`src/rtl/inst_loader.sv`:
```
// Buffers a host program (valid/ready beats, ends on s_last) and replays it to the PE instruction memory.
// Latency: first im beat one cycle after the s_last handshake, then one beat per cycle with no bubbles.
// Backpressure: s_ready is low for the whole issue burst and execution window.
module inst_loader #(
    parameter int INST_WIDTH    = 64,
    parameter int IM_ADDR_WIDTH = 4,
    parameter int EXEC_EXTRA    = 4
) (
    input  logic                     clk,
    input  logic                     rst_n,
    input  logic                     s_valid,
    output logic                     s_ready,
    input  logic [INST_WIDTH-1:0]    s_inst,
    input  logic                     s_last,
    output logic                     im_valid,
    output logic [INST_WIDTH-1:0]    im_inst,
    output logic                     busy,
    output logic                     done,
    output logic                     err_ovf,
    output logic [IM_ADDR_WIDTH:0]   prog_len
);

    localparam int DEPTH = 2 ** IM_ADDR_WIDTH;
    localparam int CW    = IM_ADDR_WIDTH + 1;

    typedef enum logic [1:0] {IDLE, LOAD, ISSUE, EXEC} state_t;

    state_t                   state;
    state_t                   state_nxt;
    logic [INST_WIDTH-1:0]    mem [DEPTH];
    logic [IM_ADDR_WIDTH-1:0] wr_ptr;
    logic [CW-1:0]            count;
    logic [CW-1:0]            count_nxt;
    logic [CW-1:0]            rd_ptr;
    logic [8:0]               exec_cnt;
    logic [8:0]               exec_last;
    logic                     empty_done;
    logic                     accept;
    logic                     inst_nz;
    logic                     buf_full;
    logic                     do_write;
    logic                     ovf_drop;
    logic                     last_beat;
    logic                     prog_nonempty;
    logic                     issue_end;
    logic                     exec_end;

    assign s_ready       = (state == IDLE) || (state == LOAD);
    assign busy          = (state == ISSUE) || (state == EXEC);
    assign accept        = s_valid & s_ready;
    assign inst_nz       = |s_inst;
    assign buf_full      = (count == CW'(DEPTH));
    assign do_write      = accept & inst_nz & ~buf_full;
    assign ovf_drop      = accept & inst_nz & buf_full;
    assign count_nxt     = count + CW'(do_write);
    assign last_beat     = accept & s_last;
    assign prog_nonempty = (count_nxt != '0);
    assign issue_end     = (state == ISSUE) && (rd_ptr == prog_len);
    assign exec_last     = 9'(prog_len) + 9'(EXEC_EXTRA) - 9'd1;
    assign exec_end      = (state == EXEC) && (exec_cnt == exec_last);
    assign done          = empty_done | exec_end;

    always_ff @(posedge clk or negedge rst_n) begin
        if (!rst_n) begin
            state <= IDLE;
        end else begin
            state <= state_nxt;
        end
    end

    always_comb begin
        state_nxt = state;
        case (state)
            IDLE: begin
                if (last_beat) begin
                    state_nxt = prog_nonempty ? ISSUE : IDLE;
                end else if (accept) begin
                    state_nxt = LOAD;
                end
            end
            LOAD: begin
                if (last_beat) begin
                    state_nxt = prog_nonempty ? ISSUE : IDLE;
                end
            end
            ISSUE: begin
                if (issue_end) begin
                    state_nxt = EXEC;
                end
            end
            EXEC: begin
                if (exec_end) begin
                    state_nxt = IDLE;
                end
            end
            default: state_nxt = IDLE;
        endcase
    end

    // Program storage is deliberately left unreset; only the pointers define validity.
    always_ff @(posedge clk) begin
        if (do_write) begin
            mem[wr_ptr] <= s_inst;
        end
    end

    always_ff @(posedge clk or negedge rst_n) begin
        if (!rst_n) begin
            wr_ptr     <= '0;
            count      <= '0;
            rd_ptr     <= '0;
            exec_cnt   <= '0;
            prog_len   <= '0;
            err_ovf    <= 1'b0;
            im_valid   <= 1'b0;
            im_inst    <= '0;
            empty_done <= 1'b0;
        end else begin
            empty_done <= last_beat & ~prog_nonempty;
            if (ovf_drop) begin
                err_ovf <= 1'b1;
            end
            if (do_write) begin
                wr_ptr <= wr_ptr + IM_ADDR_WIDTH'(1);
                count  <= count_nxt;
            end
            if (last_beat) begin
                prog_len <= count_nxt;
            end
            case (state)
                IDLE, LOAD: begin
                    // When the last beat is also the first stored one, bypass the buffer write.
                    if (last_beat && prog_nonempty) begin
                        im_valid <= 1'b1;
                        im_inst  <= (count == '0) ? s_inst : mem[0];
                        rd_ptr   <= CW'(1);
                    end
                end
                ISSUE: begin
                    if (issue_end) begin
                        im_valid <= 1'b0;
                        im_inst  <= '0;
                        exec_cnt <= '0;
                    end else begin
                        im_inst <= mem[rd_ptr[IM_ADDR_WIDTH-1:0]];
                        rd_ptr  <= rd_ptr + CW'(1);
                    end
                end
                EXEC: begin
                    if (exec_end) begin
                        wr_ptr   <= '0;
                        count    <= '0;
                        rd_ptr   <= '0;
                        exec_cnt <= '0;
                    end else begin
                        exec_cnt <= exec_cnt + 9'd1;
                    end
                end
                default: ;
            endcase
        end
    end

endmodule

```
`config.mk`:
```
export PLATFORM = asap7
export DESIGN_NAME = inst_loader
export DESIGN_NICKNAME = d
export VERILOG_FILES = /design/src/rtl/inst_loader.sv
export SDC_FILE = /design/constraint.sdc
export NUM_CORES = 1
export LEC_CHECK = 0
export BUFFER_PORTS_ARGS = -buffer_cell BUFx2_ASAP7_75t_R
export CAP_MARGIN = 10
export CORE_UTILIZATION = 50
export CORNER = TC
export CTS_CLUSTER_SIZE = 30
export DETAILED_ROUTE_END_ITERATION = 16
export HOLD_SLACK_MARGIN = 6.0
export PLACE_DENSITY = 0.71
export SYNTH_ARGS = -nofsm -noshare
export SYNTH_HDL_FRONTEND = slang
export SYNTH_SLANG_ARGS = --single-unit
export TNS_END_PERCENT = 5
```
`constraint.sdc`:
```
# times in ps, capacitances in fF
create_clock -name clk -period 730 [get_ports clk]
set_input_delay 73 -clock clk [delete_from_list [all_inputs] [get_ports clk]]
set_output_delay 73 -clock clk [all_outputs]
set_load 1 [all_outputs]
```
==> reports/summary.txt <==
Outcome: complete, no violations
Switch share: 33.4%
Commonest non-fill, non-tap cell in the layout: DFFHQNx1
Crit end category: flip-flop
Vias in the first global route: 46116
YS warnings: 1
Worst slew pin tran: 283 ps
Clock Latency Late Sink: 118 ps
Layout Area Growth over Synthesis: 1.97%
Placement Rows: 147
Seq cells post-synth: 1121
Width of the die: 41.9 um
Fraction of layout cells with a size suffix above 1: 23.7%
Final Hold Viols: 0
Critical path peak fanout: 175
DR vias: 53357
DR vias/cell: 8.04
Synth unique cells: 32
Starting Density: 50.3%
Fmax: 1.92 GHz
Startpoint Class: flip-flop
Yosys top cell area share: 37.6%
Hold Crit Class: primary input to flip-flop
Final period util: 71.3%
Sink Count: 1121
Reg power frac: 40.9%
Initial DRC count: 1398
Mapped Area: 794 um2
Finished Layout Cells: 6638
PwrDens: 11700 nW/um2
Die H: 41.9 um
Crit path top cell by count: OA21x2
Die ar.: 1750 um2
Total global-route track usage: 11.5%
Max Cap Viol: 0
Setup violators final: 0
H-Tree Depth: 2
Most frequent cells in the layout: DFFHQNx1 (1024), AO21x1 (853), NAND2x1 (848)
Global-route wire length before repair: 25.8 mm
Setup_tns: 0 ps
Pleak: 678 nW
Mapped Cells: 6425
Total Power: 9.45 mW
Worst hold slack: 15.8 ps
CP max stage delay: 82 ps
DR pass1 iterations: 5
Slew margin rel.: 11.4%
CTS Buffer Depth: 3
DRC violation count after routing: 0
Switch Pwr: 3.15 mW
IO Pins: 142
Max-slew violations: 0
Count of buffer and inverter cells on the critical path: 2
Post-synthesis async set-or-reset flop share: 8.65%
Combinational Power Share: 45.1%
Post-DR wirelength/cell: 2.60 um
Largest net degree at the start of global routing: 176
Pint: 6.29 mW
Worst clock skew: 16.3 ps
Clk Tree Root Cell: BUFx8
Worst EP required: 833 ps
Congestion Overflow GR: 0
RSZ-0062 raised after global routing: no
PortBufs: 141
Routability Congestion: 0.556
Worst Path Arrival: 624 ps
Area contributors post-synth: DFFHQNx1 (38%), AO21x1 (9.4%), NAND2x1 (9.3%)
Synth Area per Inst: 0.124 um2
Clk network pwr share: 14.1%
Tmin final: 521 ps
CP top delay family: compound AO/OA/AOI/OAI gates
Antenna diode count: 0
Critical path cell sequence: BUFx10 > BUFx6f > OA211x2 > OR3x1 > AND3x1 > OA21x2 > AO21x1 > OA21x2
Final net count: 6290
Antenna Nets Post-Route: 0
Dpl hpwl: 9.30 mm
WS Path Type: flip-flop to flip-flop
Synth area leader: DFFHQNx1
Peak supply drop: 0.00775 V
Post-synth top flop: DFFHQNx1
CP max stage cell: DFFASRHQNx1
Sequential-to-total area share from yosys stat: 42.2%
Final WL: 17.3 mm
Core Box Area: 1580 um2
Worst-path clk slew: 18 ps
CTS tree: built
Placed cells: 6461
CTS buffer count: 59
==> power by group through the flow <==
stage | registers [mW] | logic, mW | clock network, mW
3_5_place_dp | 3.93 | 4.22 | 0
3_3_place_gp | 3.93 | 4.19 | 0
6_report | 3.86 | 4.26 | 1.33
4_1_cts | 3.87 | 4.24 | 1.33
5_1_grt | 3.91 | 4.46 | 1.38
2_1_floorplan | 3.86 | 3.86 | 0
==> final timing paths <==
kind,from,to,slack [ps],depth (start not counted)
worst max-delay path,rd_ptr[1],im_inst[18],209,8
worst min-delay path,s_inst[37],mem[0][37],16,2
worst max register to register,rd_ptr[1],im_inst[18],209,8
worst min register to register,err_ovf,err_ovf,57,1
max in group asynchronous,rst_n,im_inst[49],629,5
min in group asynchronous,rst_n,im_inst[37],24,5
==> layer usage <==
| metal | up-vias | track usage, % | wire length (um) |
|---|---|---|---|
| M7 | - | 0 | 0 |
| M2 | 29379 | 28.7 | 6780 |
| M6 | 0 | 0 | 0 |
| M1 | 20638 | - | - |
| M4 | 209 | 2.20 | 1980 |
| M3 | 3129 | 23.3 | 8160 |
| M5 | 2 | 1.61 | 347 |
==> metrics by stage <==
step	utilization, %	setup slack, ps	instance area, um2
2_1_floorplan	-	347	798
4_1_cts	51.3	210	810
6_report	51.3	209	810
5_1_grt	51.3	196	810
3_5_place_dp	49.3	193	779
3_3_place_gp	49.3	192	779
==> synth_stat cells (7+ instances only) <==
cell / count
DFFHQNx1: 1024
AO21x1: 853
NAND2x1: 848
NOR2x1: 726
INVx1: 614
BUFx2: 516
OA211x2: 516
OA21x2: 463
OR3x1: 266
AND3x1: 138
BUFx3: 104
DFFASRHQNx1: 97
AND2x2: 81
AO221x1: 64
OR4x1: 18
OR2x2: 16
BUFx4f: 15
XNOR2x2: 13
AND5x1: 12
OR5x1: 8
AND4x1: 7
BUFx6f: 7
==> layout make-up <==
| class | count | area (um2) |
|---|---|---|
| Sequential cell | 1121 | 335 |
| Fill cell | 7950 | 770 |
| Tie cell | 97 | 4.24 |
| Clock inverter | 16 | 1.76 |
| Multi-Input combinational cell | 4047 | 382 |
| Clock buffer | 93 | 23.6 |
| Inverter | 614 | 27.0 |
| Timing Repair Buffer | 282 | 24.7 |
| Tap cell | 368 | 10.7 |
==> sequential cells by signal (all words and copies together), names as in the netlist <==
| name | cells |
|---|---|
| im_inst | 64 |
| prog_len | 5 |
| exec_cnt | 9 |
| im_valid | 1 |
| state | 2 |
| mem | 1024 |
| err_ovf | 1 |
| empty_done | 1 |
| count | 5 |
| wr_ptr | 4 |
| rd_ptr | 5 |
==> cells by family (layout without fill, tap and decap cells) <==
logic type | Yosys count | in the layout | share of synthesized area (%)
simple gates | 2121 | 2121 | 23.5
compound gates | 1912 | 1912 | 24.4
buf+inv | 1256 | 1005 | 9.61
flops | 1121 | 1121 | 42.2
xor+xnor | 14 | 14 | 0.283
other cells | 1 | 97 | 0.00551
==> what timing repair did <==
action                                 4_1_cts  5_1_grt
endpoints found under the hold margin      949        0
hold buffers                                68        0
resized for setup                            0        0
setup buffers                                0        0
(Power assumes the default switching activity.)
